### config.mk
export PLATFORM = asap7
export DESIGN_NAME = vga_timing_1024x768_flat
export DESIGN_NICKNAME = d
export VERILOG_FILES = /design/src/rtl/vga_pkg.sv /design/src/rtl/vga_timing_1024x768_if.sv /design/src/rtl/vga_timing_1024x768_sync_counter.sv /design/src/rtl/vga_timing_1024x768.sv /design/src/flat_wrapper.sv
export SDC_FILE = /design/constraint.sdc
export NUM_CORES = 1
export LEC_CHECK = 0
export ABC_CLOCK_PERIOD_IN_PS = 450
export BUFFER_PORTS_ARGS = -buffer_cell BUFx2_ASAP7_75t_R
export CAP_MARGIN = 0
export CORE_UTILIZATION = 49
export CORNER = WC
export CTS_CLUSTER_DIAMETER = 20
export CTS_CLUSTER_SIZE = 16
export DETAILED_ROUTE_END_ITERATION = 8
export PLACE_DENSITY = 0.85
export SETUP_SLACK_MARGIN = 15.0
export SLEW_MARGIN = 20
export SYNTH_ARGS = -nofsm -noshare
export SYNTH_HDL_FRONTEND = slang
export SYNTH_SLANG_ARGS = --single-unit
### constraint.sdc
# times in ps, capacitances in fF
create_clock -name clk -period 450 [get_ports clk]
set_input_delay 90 -clock clk [delete_from_list [all_inputs] [get_ports clk]]
set_output_delay 90 -clock clk [all_outputs]
set_load 0.5 [all_outputs]
### src/rtl/vga_pkg.sv
// -----------------------------------------------------------------------------
// vga_pkg
// Shared definitions for the 1024x768 @ 70 Hz VGA raster generator.
// Contents: VESA timing constants (75 MHz pixel clock, 1328x806 total),
// pixel width and RGB111 colour constants, and the coordinate and flag types
// used by the counter and the alignment pipeline.
// -----------------------------------------------------------------------------
package vga_pkg;

  localparam int DW = 3;   // RGB111

  localparam int H_VISIBLE = 1024;
  localparam int H_FRONT   = 24;
  localparam int H_SYNC    = 136;
  localparam int H_BACK    = 144;
  localparam int H_TOTAL   = H_VISIBLE + H_FRONT + H_SYNC + H_BACK;  // 1328

  localparam int V_VISIBLE = 768;
  localparam int V_FRONT   = 3;
  localparam int V_SYNC    = 6;
  localparam int V_BACK    = 29;
  localparam int V_TOTAL   = V_VISIBLE + V_FRONT + V_SYNC + V_BACK;  // 806

  // Largest count is 1327, so 12 bits never overflow.
  localparam int CW = 12;

  typedef logic [CW-1:0] coord_t;
  typedef logic [DW-1:0] pixel_t;

  localparam pixel_t RED   = 3'b100;
  localparam pixel_t GREEN = 3'b010;
  localparam pixel_t BLUE  = 3'b001;

  // Per-position decode, travels down the alignment pipeline as one unit.
  typedef struct packed {
    logic visible;
    logic hs;
    logic vs;
  } raster_flags_t;

  // Half-open window test: lo <= v < hi.
  function automatic logic in_window(coord_t v, coord_t lo, coord_t hi);
    return (v >= lo) && (v < hi);
  endfunction

endpackage

### src/rtl/vga_timing_1024x768_if.sv
// -----------------------------------------------------------------------------
// vga_timing_1024x768_if
// Bundles the frame-buffer read side and the VGA pin side of the raster
// generator.
//   posX/posY  : read address towards the frame-buffer RAM (zero latency)
//   pixelIn    : RAM read data, valid one cycle after posX/posY
//   pixelOut   : gated pixel to the VGA pins
//   Hsync_n    : horizontal sync, active low
//   Vsync_n    : vertical sync, active low
// master = the timing generator, slave = RAM/pin side.
// -----------------------------------------------------------------------------
interface vga_timing_1024x768_if;
  import vga_pkg::*;

  pixel_t pixelIn;
  pixel_t pixelOut;
  logic   Hsync_n;
  logic   Vsync_n;
  coord_t posX;
  coord_t posY;

  modport master (
    input  pixelIn,
    output pixelOut, Hsync_n, Vsync_n, posX, posY
  );

  modport slave (
    output pixelIn,
    input  pixelOut, Hsync_n, Vsync_n, posX, posY
  );

endinterface

### src/rtl/vga_timing_1024x768_sync_counter.sv
// -----------------------------------------------------------------------------
// vga_sync_counter
// Horizontal/vertical raster counters plus the stage-0 decode of the current
// position into visible / hsync / vsync flags.
//   clk   : pixel clock
//   rst   : synchronous, active-high reset (counters to 0,0)
//   hcnt  : 0 .. H_TOTAL-1, advances every clock
//   vcnt  : 0 .. V_TOTAL-1, advances when hcnt wraps
//   flags : combinational decode of (hcnt, vcnt)
// -----------------------------------------------------------------------------
module vga_sync_counter #(
  parameter int H_VISIBLE = vga_pkg::H_VISIBLE,
  parameter int H_FRONT   = vga_pkg::H_FRONT,
  parameter int H_SYNC    = vga_pkg::H_SYNC,
  parameter int H_BACK    = vga_pkg::H_BACK,
  parameter int V_VISIBLE = vga_pkg::V_VISIBLE,
  parameter int V_FRONT   = vga_pkg::V_FRONT,
  parameter int V_SYNC    = vga_pkg::V_SYNC,
  parameter int V_BACK    = vga_pkg::V_BACK
) (
  input  logic                  clk,
  input  logic                  rst,
  output vga_pkg::coord_t       hcnt,
  output vga_pkg::coord_t       vcnt,
  output vga_pkg::raster_flags_t flags
);
  import vga_pkg::*;

  localparam coord_t H_LAST   = coord_t'(H_VISIBLE + H_FRONT + H_SYNC + H_BACK - 1);
  localparam coord_t V_LAST   = coord_t'(V_VISIBLE + V_FRONT + V_SYNC + V_BACK - 1);
  localparam coord_t H_ACTIVE = coord_t'(H_VISIBLE);
  localparam coord_t V_ACTIVE = coord_t'(V_VISIBLE);
  localparam coord_t HS_START = coord_t'(H_VISIBLE + H_FRONT);
  localparam coord_t HS_END   = coord_t'(H_VISIBLE + H_FRONT + H_SYNC);
  localparam coord_t VS_START = coord_t'(V_VISIBLE + V_FRONT);
  localparam coord_t VS_END   = coord_t'(V_VISIBLE + V_FRONT + V_SYNC);

  // NOTE: non-blocking (<=) so both counters update from pre-edge values;
  // blocking here would make vcnt depend on statement order.
  always_ff @(posedge clk) begin
    if (rst) begin
      hcnt <= '0;
      vcnt <= '0;
    end else if (hcnt == H_LAST) begin
      hcnt <= '0;
      vcnt <= (vcnt == V_LAST) ? '0 : vcnt + coord_t'(1);
    end else begin
      hcnt <= hcnt + coord_t'(1);
    end
  end

  // NOTE: default first so every path assigns flags and no latch is inferred.
  always_comb begin
    flags         = '0;
    flags.visible = (hcnt < H_ACTIVE) && (vcnt < V_ACTIVE);
    flags.hs      = in_window(hcnt, HS_START, HS_END);
    flags.vs      = in_window(vcnt, VS_START, VS_END);
  end

endmodule

### src/rtl/vga_timing_1024x768.sv
// -----------------------------------------------------------------------------
// vga_timing_1024x768
// Raster timing generator and pixel gate for a 1024x768 @ 70 Hz display.
// The counters address the frame-buffer RAM directly; the decoded flags are
// delayed two clocks so they line up with the RAM's one-cycle read data, and
// the pixel is forced to 0 outside the visible area.
//   clk : 75 MHz pixel clock
//   rst : synchronous, active-high reset
//   vga : master side of vga_timing_1024x768_if (posX/posY/pixelIn/
//         pixelOut/Hsync_n/Vsync_n)
// Outputs in cycle t+2 describe the position presented in cycle t.
// -----------------------------------------------------------------------------
module vga_timing_1024x768 #(
  parameter int H_VISIBLE = vga_pkg::H_VISIBLE,
  parameter int H_FRONT   = vga_pkg::H_FRONT,
  parameter int H_SYNC    = vga_pkg::H_SYNC,
  parameter int H_BACK    = vga_pkg::H_BACK,
  parameter int V_VISIBLE = vga_pkg::V_VISIBLE,
  parameter int V_FRONT   = vga_pkg::V_FRONT,
  parameter int V_SYNC    = vga_pkg::V_SYNC,
  parameter int V_BACK    = vga_pkg::V_BACK
) (
  input logic                   clk,
  input logic                   rst,
  vga_timing_1024x768_if.master vga
);
  import vga_pkg::*;

  coord_t        hcnt;
  coord_t        vcnt;
  raster_flags_t flags_s0;
  raster_flags_t flags_d1;

  vga_sync_counter #(
    .H_VISIBLE (H_VISIBLE),
    .H_FRONT   (H_FRONT),
    .H_SYNC    (H_SYNC),
    .H_BACK    (H_BACK),
    .V_VISIBLE (V_VISIBLE),
    .V_FRONT   (V_FRONT),
    .V_SYNC    (V_SYNC),
    .V_BACK    (V_BACK)
  ) u_counter (
    .clk   (clk),
    .rst   (rst),
    .hcnt  (hcnt),
    .vcnt  (vcnt),
    .flags (flags_s0)
  );

  // Address goes straight from the counter registers so the RAM sees it
  // with no added latency.
  assign vga.posX = hcnt;
  assign vga.posY = vcnt;

  // Stage 1 holds the decode while the RAM reads; stage 2 meets the returned
  // pixel and drives the pins.
  always_ff @(posedge clk) begin
    if (rst) begin
      flags_d1     <= '0;
      vga.pixelOut <= '0;
      vga.Hsync_n  <= 1'b1;
      vga.Vsync_n  <= 1'b1;
    end else begin
      flags_d1     <= flags_s0;
      vga.pixelOut <= flags_d1.visible ? vga.pixelIn : '0;
      vga.Hsync_n  <= ~flags_d1.hs;
      vga.Vsync_n  <= ~flags_d1.vs;
    end
  end

endmodule

### src/flat_wrapper.sv
// flat-port wrapper written by rule: the top's interface ports become plain ports
module vga_timing_1024x768_flat import vga_pkg::*;
#(
  parameter int H_VISIBLE = vga_pkg::H_VISIBLE,
  parameter int H_FRONT   = vga_pkg::H_FRONT,
  parameter int H_SYNC    = vga_pkg::H_SYNC,
  parameter int H_BACK    = vga_pkg::H_BACK,
  parameter int V_VISIBLE = vga_pkg::V_VISIBLE,
  parameter int V_FRONT   = vga_pkg::V_FRONT,
  parameter int V_SYNC    = vga_pkg::V_SYNC,
  parameter int V_BACK    = vga_pkg::V_BACK
)
  (clk, rst, vga_pixelIn, vga_pixelOut, vga_Hsync_n, vga_Vsync_n, vga_posX, vga_posY);
  vga_timing_1024x768_if vga_i ();
  input logic clk;
  input logic rst;
  input wire logic [$bits(vga_i.pixelIn)-1:0] vga_pixelIn;
  output wire logic [$bits(vga_i.pixelOut)-1:0] vga_pixelOut;
  output wire logic [$bits(vga_i.Hsync_n)-1:0] vga_Hsync_n;
  output wire logic [$bits(vga_i.Vsync_n)-1:0] vga_Vsync_n;
  output wire logic [$bits(vga_i.posX)-1:0] vga_posX;
  output wire logic [$bits(vga_i.posY)-1:0] vga_posY;
  assign vga_i.pixelIn = vga_pixelIn;
  assign vga_pixelOut = vga_i.pixelOut;
  assign vga_Hsync_n = vga_i.Hsync_n;
  assign vga_Vsync_n = vga_i.Vsync_n;
  assign vga_posX = vga_i.posX;
  assign vga_posY = vga_i.posY;
  vga_timing_1024x768 #(.H_VISIBLE(H_VISIBLE), .H_FRONT(H_FRONT), .H_SYNC(H_SYNC), .H_BACK(H_BACK), .V_VISIBLE(V_VISIBLE), .V_FRONT(V_FRONT), .V_SYNC(V_SYNC), .V_BACK(V_BACK)) u_core (.clk(clk), .rst(rst), .vga(vga_i));
endmodule
==> results.yml, run 1 <==
worst_setup_path:
  crit_path_end: "u_core.u_counter.vcnt[7]"
  regToRegEndpoint: "u_core.u_counter.vcnt[7]"
  r2r_setup_slack_ps: 24
  startpoint_type: "flop"
  reg2reg_from: "u_core.u_counter.hcnt[3]"
  worstPathArrival_ps: 479
  ff2ff_path_depth: 5
  critPathMaxFanout: 5
  crit_path_start: "u_core.u_counter.hcnt[3]"
  cp-end-kind: "flop"
  worstPathRequired_ps: 503
  critPathKind: "reg -> reg"
cells_and_area:
  syn2layout_area_growth_pct: 27.22
  fin_util_pct: 63.57
  fillCellCount: 234
  multi_input_area_um2: 10.22
  drive_above_1_share_pct: 38.84
  seq_area_um2: 9.331
  fin_area_um2: 26.91
  mostFrequentLayoutCells: "BUFx2 (61), DFFHQNx1 (32), INVx1 (30)"
  mostFrequentLayoutCell: "BUFx2"
  num_antenna_cells: 0
  nets: 229
sta:
  skew_ps: 7.118
  fin_ws_ps: 24.41
  hold_ws_ps: 41.54
  setup_tns_ps: 0
  finalCriticalPeriod_ps: 425.6
  max-slew-margin-rel_pct: 67.67
  hold_viol_final: 0
  clock.fmax_ghz: 2.350
  worst_pin_slew_ps: 103.5
  drv_slew: 0
  setup_viol: 0
  grt_setup_unrepaired: "true"
  fin_crit_sh_pct: 94.58
floorplan:
  die_x_um: 8.570
  start_util_pct: 49.97
  dieArea_um2: 73.44
  rows: 24
  io_pins: 34
  core-area_um2: 42.34
  die_y_um: 8.570
placement:
  pre_cts_ws_ps: 8.710
  gp_congestion: 0.4944
  placedInstanceArea_um2: 25.84
  dp_hpwl_um: 294.5
  portBuffers: 33
routing:
  drt-initial-drc-count: 35
  wl_per_cell_um: 1.415
  drtAntennaViolNets: 0
  vias: 1585
  wirelength_um: 385
  vias_per_cell: 5.827
  first_pass_iters: 2
  drc_errors: 0
cts:
  clockBufferDepth: 2
  root_buffer: "BUFx2"
  htreeDepth: 2
  clk_latency_ps: 74
  cts_tree: "done"
  cts_buffers: 5
  cts.clk_slew.worst_paths_ps: 44
  cts_sinks: 32
  cts_hold_buf: 0
grt:
  grt_pass1_wl_um: 641
  grt-ovfl-total: 0
  grt_pass1_vias: 1554
  grt_use_total_pct: 6.746
  grt_max_degree: 10
min_path:
  hold_depth: 2
  hp-class: "in -> reg"
pwr:
  max-vdd-ir-drop_mv: 0.9040
  leakage_nw: 375.2
  powerDensity_nw_per_um2: 4161
synth:
  avgSynthCellArea_um2: 0.1274
  seq_area_frac_synth_pct: 44.11
  synth_comb_area_leader: "simple AND/OR/NAND/NOR gates"
  synth_compound_gate_area_share_pct: 6.272
  syn_area_um2: 21.16
  yosys_warnings: 1
  synth_cell_types: 21
  syn_nets: 171
  synth_fa_ha_area_share_pct: 0
  syn_inst: 166
  yosys.area_share.simple_pct: 34.73
  synth_seq_cells: 32
  synthXorXnorAreaFrac_pct: 6.272
job:
  drv_cap: 0
outcome:
  status: "completed"
==> stage by stage <==
stage          instances  total power [mW]
2_1_floorplan        166           0.07391
3_3_place_gp         261           0.07637
3_5_place_dp         261           0.07643
4_1_cts              271            0.1126
5_1_grt              272            0.1153
6_report             272            0.1120
==> cells in the mapped netlist, drive strengths merged <==
library cell  instances  area [um2]
AND2                 11      0.9623
AND3                 16       1.400
AND4                  4      0.4082
AND5                  1      0.1166
AO21                  6      0.5249
BUF                   5      0.5103
DFFHQN               32       9.331
INV                  30       1.312
NAND2                12       1.108
NOR2                  5      0.4374
NOR3                  1      0.1604
OA21                  1      0.1021
OAI21                 6      0.6998
OR2                   6      0.5249
OR3                   6      0.5249
OR4                  11       1.123
OR5                   5      0.5832
XNOR2                 8       1.327
==> layer usage <==
metal  up-vias  global-route usage (%)  wire length (um)
M6           0                       0                 0
M2         827                   13.59               146
M7           -                       0                 0
M3          76                   13.71               198
M1         659                       -                 -
M4          23                   2.249                23
M5           0                   3.218                18
==> flip-flops by register name, indices dropped and copies added, names as in the netlist <==
register and flops:
u_core.u_counter.vcnt 12, u_core.vga.Hsync_n 1, u_core.vga.pixelOut 3, u_core.vga.Vsync_n 1, u_core.u_counter.hcnt 12, u_core.flags_d1 3
==> report_power, final <==
part | switching [mW] | internal [mW] | total [mW]
combinational | 0.00307 | 0.00321 | 0.00656
clock | 0.0205 | 0.0178 | 0.0383
sequential | 0.000348 | 0.0667 | 0.0671
==> worst min path at each step <==
stage                              from                       end  slack, ps
4_1_cts                  vga_pixelIn[0]    u_core.vga.pixelOut[0]         40
3_5_place_dp         u_core.flags_d1[1]        u_core.vga.Hsync_n         86
3_3_place_gp         u_core.flags_d1[0]        u_core.vga.Vsync_n         86
6_report                 vga_pixelIn[0]    u_core.vga.pixelOut[0]         42
5_1_grt                  vga_pixelIn[1]    u_core.vga.pixelOut[1]         36
2_1_floorplan  u_core.u_counter.vcnt[2]  u_core.u_counter.vcnt[2]         85
==> cell type report <==
type / instances / share of cell area [%]
clock buffers: 7 / 2.384
well taps: 48 / 5.200
repair buffers: 55 / 14.90
multi-input cells: 100 / 37.97
inverters: 30 / 4.875
flip-flops and latches: 32 / 34.67
==> kinds of logic after synthesis <==
kind of cell	count (synthesis)
buffers and inverters	35
AO/OA/AOI/OAI	13
XOR/XNOR	8
flip-flops	32
AND/OR/NAND/NOR	78
==> worst max-delay path, stage by stage (launching register included) <==
cell,delay (ps)
DFFHQNx1,87
OR4x1,78
OR5x2,93
OR5x1,93
XNOR2x1,22
AND2x2,32
==> timing repair <==
item	in CTS	in global routing
resized for setup	1	1
endpoints found under the setup margin	5	3
setup buffers	2	1
cloned	1	0
pin swaps	1	2
Note: power is estimated with default switching activity, not from simulation.
==> run 2, diff against run 1 <==
--- a/config.mk
+++ b/config.mk
@@ -18,4 +18,6 @@
 export SLEW_MARGIN = 20
 export SYNTH_ARGS = -nofsm -noshare
 export SYNTH_HDL_FRONTEND = slang
+export SYNTH_HIERARCHICAL = 1
+export SYNTH_MINIMUM_KEEP_SIZE = 0
 export SYNTH_SLANG_ARGS = --single-unit
==> constraint.sdc (replaced) <==
# times in ps, capacitances in fF
create_clock -name clk -period 450 [get_ports clk]
set_input_delay 90 -clock clk [delete_from_list [all_inputs] [get_ports clk]]
set_output_delay 90 -clock clk [all_outputs]
set_load 5 [all_outputs]
==> results.yml, run 2 <==
cells_and_area:
  mostFrequentLayoutCells: "BUFx2 (56), INVx1 (32), DFFHQNx1 (32)"
  drive_above_1_share_pct: 41.33
  fillCellCount: 239
  syn2layout_area_growth_pct: 25.57
  fin_cells: 273
  reg_top3: "u_core/u_counter/hcnt x12, u_core/u_counter/vcnt x12"
  mostFrequentLayoutCell: "BUFx2"
  nets: 229
  fin_util_pct: 63.56
  num_antenna_cells: 0
sta:
  hold_viol_final: 0
  finalCriticalPeriod_ps: 425.6
  drv_slew: 0
  setup_viol: 0
  clock.fmax_ghz: 2.350
  grt_setup_unrepaired: "true"
  fin_crit_sh_pct: 94.58
  setup_tns_ps: 0
  skew_ps: 7.719
  worst_pin_slew_ps: 94.20
  max-slew-margin-rel_pct: 70.56
pwr:
  powerDensity_nw_per_um2: 4563
  total_power_mw: 0.1238
  leakage_nw: 385.5
  max-vdd-ir-drop_mv: 1.215
worst_setup_path:
  r2r_setup_slack_ps: 24
  crit_path_max_incr_delay_ps: 88
  crit_buf_inv: 2
  critPathMaxFanout: 5
  slowest_stage: "DFFHQNx1"
  startpoint_type: "flop"
  worstPathRequired_ps: 522
  crit_family: "simple AND/OR/NAND/NOR gates"
  worstPathArrival_ps: 498
  path_cells: "BUFx3, OR5x1, OR3x1, OR4x1, BUFx2, OAI21x1, AOI21x1"
  critPathKind: "reg -> reg"
  cp-end-kind: "flop"
synth:
  async_flop_share_pct: 0
  synth_fa_ha_area_share_pct: 0
  yosys.area_share.simple_pct: 34.68
  synth_top_area_share_pct: 43.18
  yosys_warnings: 34
  syn_inst: 171
  synth_top_cell_by_area: "DFFHQNx1"
  ys.flop_type: "DFFHQNx1"
  synth_top_cells_by_count: "DFFHQNx1 (32), INVx1 (32), AND2x2 (15)"
  syn_area_um2: 21.61
  synthXorXnorAreaFrac_pct: 6.140
  syn_nets: 176
  synth_cell_types: 25
  synth_seq_cells: 32
  synth_area_leaders: "DFFHQNx1 (43%), INVx1 (6.5%), AND2x2 (6.1%)"
  seq_area_frac_synth_pct: 43.18
  avgSynthCellArea_um2: 0.1264
  synth_comb_area_leader: "simple AND/OR/NAND/NOR gates"
  synth_compound_gate_area_share_pct: 6.815
grt:
  grt_max_degree: 12
  grt_use_total_pct: 6.515
  grt_pass1_wl_um: 633
  grt_pass1_vias: 1513
  grt-ovfl-total: 0
cts:
  root_buffer: "BUFx2"
  postCtsSetupBuffers: 0
  cts_sinks: 32
  clk_latency_ps: 76
  cts.clk_slew.worst_paths_ps: 46
  cts_buffers: 5
  htreeDepth: 2
  clockBufferDepth: 2
  cts_tree: "done"
floorplan:
  die_x_um: 8.640
  rows: 24
  dieArea_um2: 74.65
  die_y_um: 8.640
  core-area_um2: 42.69
  io_pins: 34
  start_util_pct: 50.62
min_path:
  hp-class: "in -> reg"
routing:
  wirelength_um: 373
  drt-initial-drc-count: 36
  wl_per_cell_um: 1.366
  vias_per_cell: 5.758
  vias: 1572
  drc_errors: 0
  first_pass_iters: 2
  drtAntennaViolNets: 0
placement:
  dp_hpwl_um: 292.7
  portBuffers: 33
  dp_cells: 265
  gp_congestion: 0.5081
job:
  drv_cap: 0
outcome:
  status: "completed"
run 2: path summary, 6_finish.rpt:
check,cells after the start,start,end
setup / recovery,7,u_core/u_counter/hcnt[3],u_core/u_counter/hcnt[10]
hold / removal,2,vga_pixelIn[1],u_core/vga.pixelOut[1]
setup reg to reg,7,u_core/u_counter/hcnt[3],u_core/u_counter/hcnt[10]
hold reg to reg,1,u_core/flags_d1[0],u_core/vga.Vsync_n
run 2: routing by layer:
layer | track usage [%] | vias to the layer above | wire (um)
M1 | - | 660 | -
M2 | 14.36 | 823 | 152
M3 | 12.42 | 71 | 175
M4 | 2.450 | 18 | 33
M5 | 2.623 | 0 | 11
M6 | 0 | 0 | 0
M7 | 0 | - | 0
run 2: cell families after synthesis:
kind of cell	count (synthesis)
AO/OA/AOI/OAI	14
XOR/XNOR	8
flip-flops	32
AND/OR/NAND/NOR	79
buffers and inverters	38
run 2: power breakdown:
| part | internal [mW] | switching, mW | total (mW) |
|---|---|---|---|
| logic | 0.00333 | 0.00427 | 0.00789 |
| registers | 0.0667 | 0.000390 | 0.0671 |
| clock network | 0.0265 | 0.0223 | 0.0488 |
run 2: cell type report:
type	count	area [um2]	share of cell area (%)
well taps	48	1.400	5.159
repair buffers	52	3.805	14.02
clock buffers	8	0.8894	3.278
inverters	32	1.400	5.159
flip-flops and latches	32	9.331	34.39
multi-input cells	101	10.31	37.99
run 2: per-stage QoR:
step                      setup WS [ps]  cell area (um2)  hold slack (ps)
final                             24.40            27.13            38.90
after global routing              13.12            27.13            32.16
after CTS                         17.34            27.12            36.28
after detailed placement          19.04            26.21            99.69
after global placement            25.41            26.21            99.52
after floorplan                  -11.79            21.62            99.26
run 2: repair_timing:
action,CTS,global route
endpoints found under the setup margin,1,6
resized for setup,1,1
pin swaps,0,3
hold buffers,0,0
run 2: worst reg2reg max path, stage delays in order, from the launching register on:
cell,delay (ps)
DFFHQNx1,88
BUFx3,40
OR5x1,77
OR3x1,67
OR4x1,71
BUFx2,42
OAI21x1,22
AOI21x1,16
==> run 3, diff against run 2 <==
--- a/config.mk
+++ b/config.mk
@@ -6,14 +6,14 @@
 export NUM_CORES = 1
 export LEC_CHECK = 0
 export ABC_CLOCK_PERIOD_IN_PS = 450
-export BUFFER_PORTS_ARGS = -buffer_cell BUFx2_ASAP7_75t_R
 export CAP_MARGIN = 0
-export CORE_UTILIZATION = 49
+export CORE_UTILIZATION = 50
 export CORNER = WC
 export CTS_CLUSTER_DIAMETER = 20
 export CTS_CLUSTER_SIZE = 16
 export DETAILED_ROUTE_END_ITERATION = 8
-export PLACE_DENSITY = 0.85
+export DONT_BUFFER_PORTS = 1
+export PLACE_DENSITY = 0.79
 export SETUP_SLACK_MARGIN = 15.0
 export SLEW_MARGIN = 20
 export SYNTH_ARGS = -nofsm -noshare
==> results.yml, run 3 (synthesis gave the netlist of run 2 again) <==
outcome:
  status: "completed"
sta:
  max-slew-margin-rel_pct: 60.56
  fin_ws_ps: 20.59
  finalCriticalPeriod_ps: 429.4
  setup_tns_ps: 0
  hold_ws_ps: 13.19
  hold_viol_final: 0
  grt_setup_unrepaired: "true"
  worst_pin_slew_ps: 126.2
  skew_ps: 10.21
  clock.fmax_ghz: 2.329
  drv_slew: 0
  fin_crit_sh_pct: 95.43
  setup_viol: 0
pwr:
  pwr-share-seq_pct: 54.9
  total_power_mw: 0.1223
  p_int_mw: 0.09547
  combPwrFrac_pct: 5.1
  powerDensity_nw_per_um2: 4798
  p_sw_mw: 0.02648
  max-vdd-ir-drop_mv: 0.9941
  leakage_nw: 340.7
  clkPwrFrac_pct: 40.0
  sw_frac_of_total_pct: 21.65
grt:
  grt_use_total_pct: 6.734
  grt_max_degree: 12
  grt_pass1_vias: 1474
  grt-ovfl-total: 0
  grt_pass1_wl_um: 646
placement:
  pre_cts_ws_ps: 11.00
  dp_cells: 237
  dp_hpwl_um: 304.7
  placedInstanceArea_um2: 24.17
  gp_congestion: 0.5321
  portBuffers: 0
cells_and_area:
  syn2layout_area_growth_pct: 17.95
  reg_top3: "u_core/u_counter/hcnt x12, u_core/u_counter/vcnt x12"
  num_antenna_cells: 0
  fin_area_um2: 25.49
  nets: 206
  mostFrequentLayoutCells: "BUFx2 (33), INVx1 (32), DFFHQNx1 (32)"
  fin_util_pct: 60.19
  drive_above_1_share_pct: 34.16
  mostFrequentLayoutCell: "BUFx2"
  fin_cells: 250
cts:
  cts_tree: "done"
  root_buffer: "BUFx2"
  cts_buffers: 5
  htreeDepth: 2
  clk_latency_ps: 78
  cts_sinks: 32
  cts.clk_slew.worst_paths_ps: 46
  cts_hold_buf: 0
  clockBufferDepth: 2
routing:
  drtAntennaViolNets: 0
  wl_m3_um: 199
  wirelength_um: 404
  vias: 1566
  dr_wl_m4_um: 45
  wl_per_cell_um: 1.616
  drt-initial-drc-count: 20
  vias_per_cell: 6.264
  drc_errors: 0
  top_layer: "M5"
  first_pass_iters: 2
  wl_m2_um: 143
worst_setup_path:
  worstPathArrival_ps: 488
  critPathMaxFanout: 5
  crit_path_max_incr_delay_ps: 89
  slowest_stage: "DFFHQNx1"
  worstPathRequired_ps: 508
  path_cells: "BUFx2, OR5x1, OR3x1, OR4x1, OAI21x1, AND3x1"
  cp-end-kind: "flop"
  startpoint_type: "flop"
  critPathKind: "reg -> reg"
floorplan:
  dieArea_um2: 73.50
  io_pins: 34
  core-area_um2: 42.34
  rows: 24
  start_util_pct: 51.03
  die_x_um: 8.573
  die_y_um: 8.573
job:
  drv_cap: 0
min_path:
  hp-class: "in -> reg"
-- run 3: changes by cell type in the layout (fill, tap and decap cells not counted), sizes merged --
cell,change
BUF,-24
OR5,+1
-- run 3: layout make-up --
| cell class | count | area, um2 |
|---|---|---|
| fill | 219 | 16.85 |
| multi-input combinational | 102 | 10.42 |
| sequential | 32 | 9.331 |
| timing repair buffer | 28 | 2.041 |
| inverter | 32 | 1.400 |
| tap | 48 | 1.400 |
| clock buffer | 8 | 0.8894 |
-- run 3: what timing repair did --
item | CTS | global route
pin swaps | 2 | 2
gates cloned | 0 | 1
gates resized for setup | 1 | 0
setup endpoints to repair | 6 | 3
setup buffers | 0 | 4
-- run 3: final timing paths --
kind / startpoint / endpoint / slack (ps) / depth (start not counted)
worst max-delay path: u_core/u_counter/hcnt[3] / u_core/u_counter/hcnt[11] / 21 / 6
worst min-delay path: vga_pixelIn[2] / u_core/vga.pixelOut[2] / 13 / 1
worst max register to register: u_core/u_counter/hcnt[3] / u_core/u_counter/hcnt[11] / 21 / 6
worst min register to register: u_core/flags_d1[1] / u_core/vga.Hsync_n / 99 / 1
-- run 3: power groups by stage --
| stage | registers [mW] | clock network (mW) | logic, mW |
|---|---|---|---|
| after global routing | 0.0672 | 0.0516 | 0.00652 |
| after floorplan | 0.0703 | 0 | 0.00486 |
| after detailed placement | 0.0700 | 0 | 0.00626 |
| final | 0.0672 | 0.0489 | 0.00625 |
| after CTS | 0.0672 | 0.0491 | 0.00628 |
| after global placement | 0.0700 | 0 | 0.00621 |
-- run 3: per-layer routing --
layer	global-route usage, %	vias up
M7	0	-
M6	0	0
M5	2.414	0
M4	3.566	22
M3	13.80	94
M2	12.93	831
M1	-	619
-- run 3: worst max-delay path, delay by kind of cell, from the launching register on --
kind            cells  cell delay, ps
simple gates        4             254
compound gates      1              25
flops               1              89
buf+inv             1              45
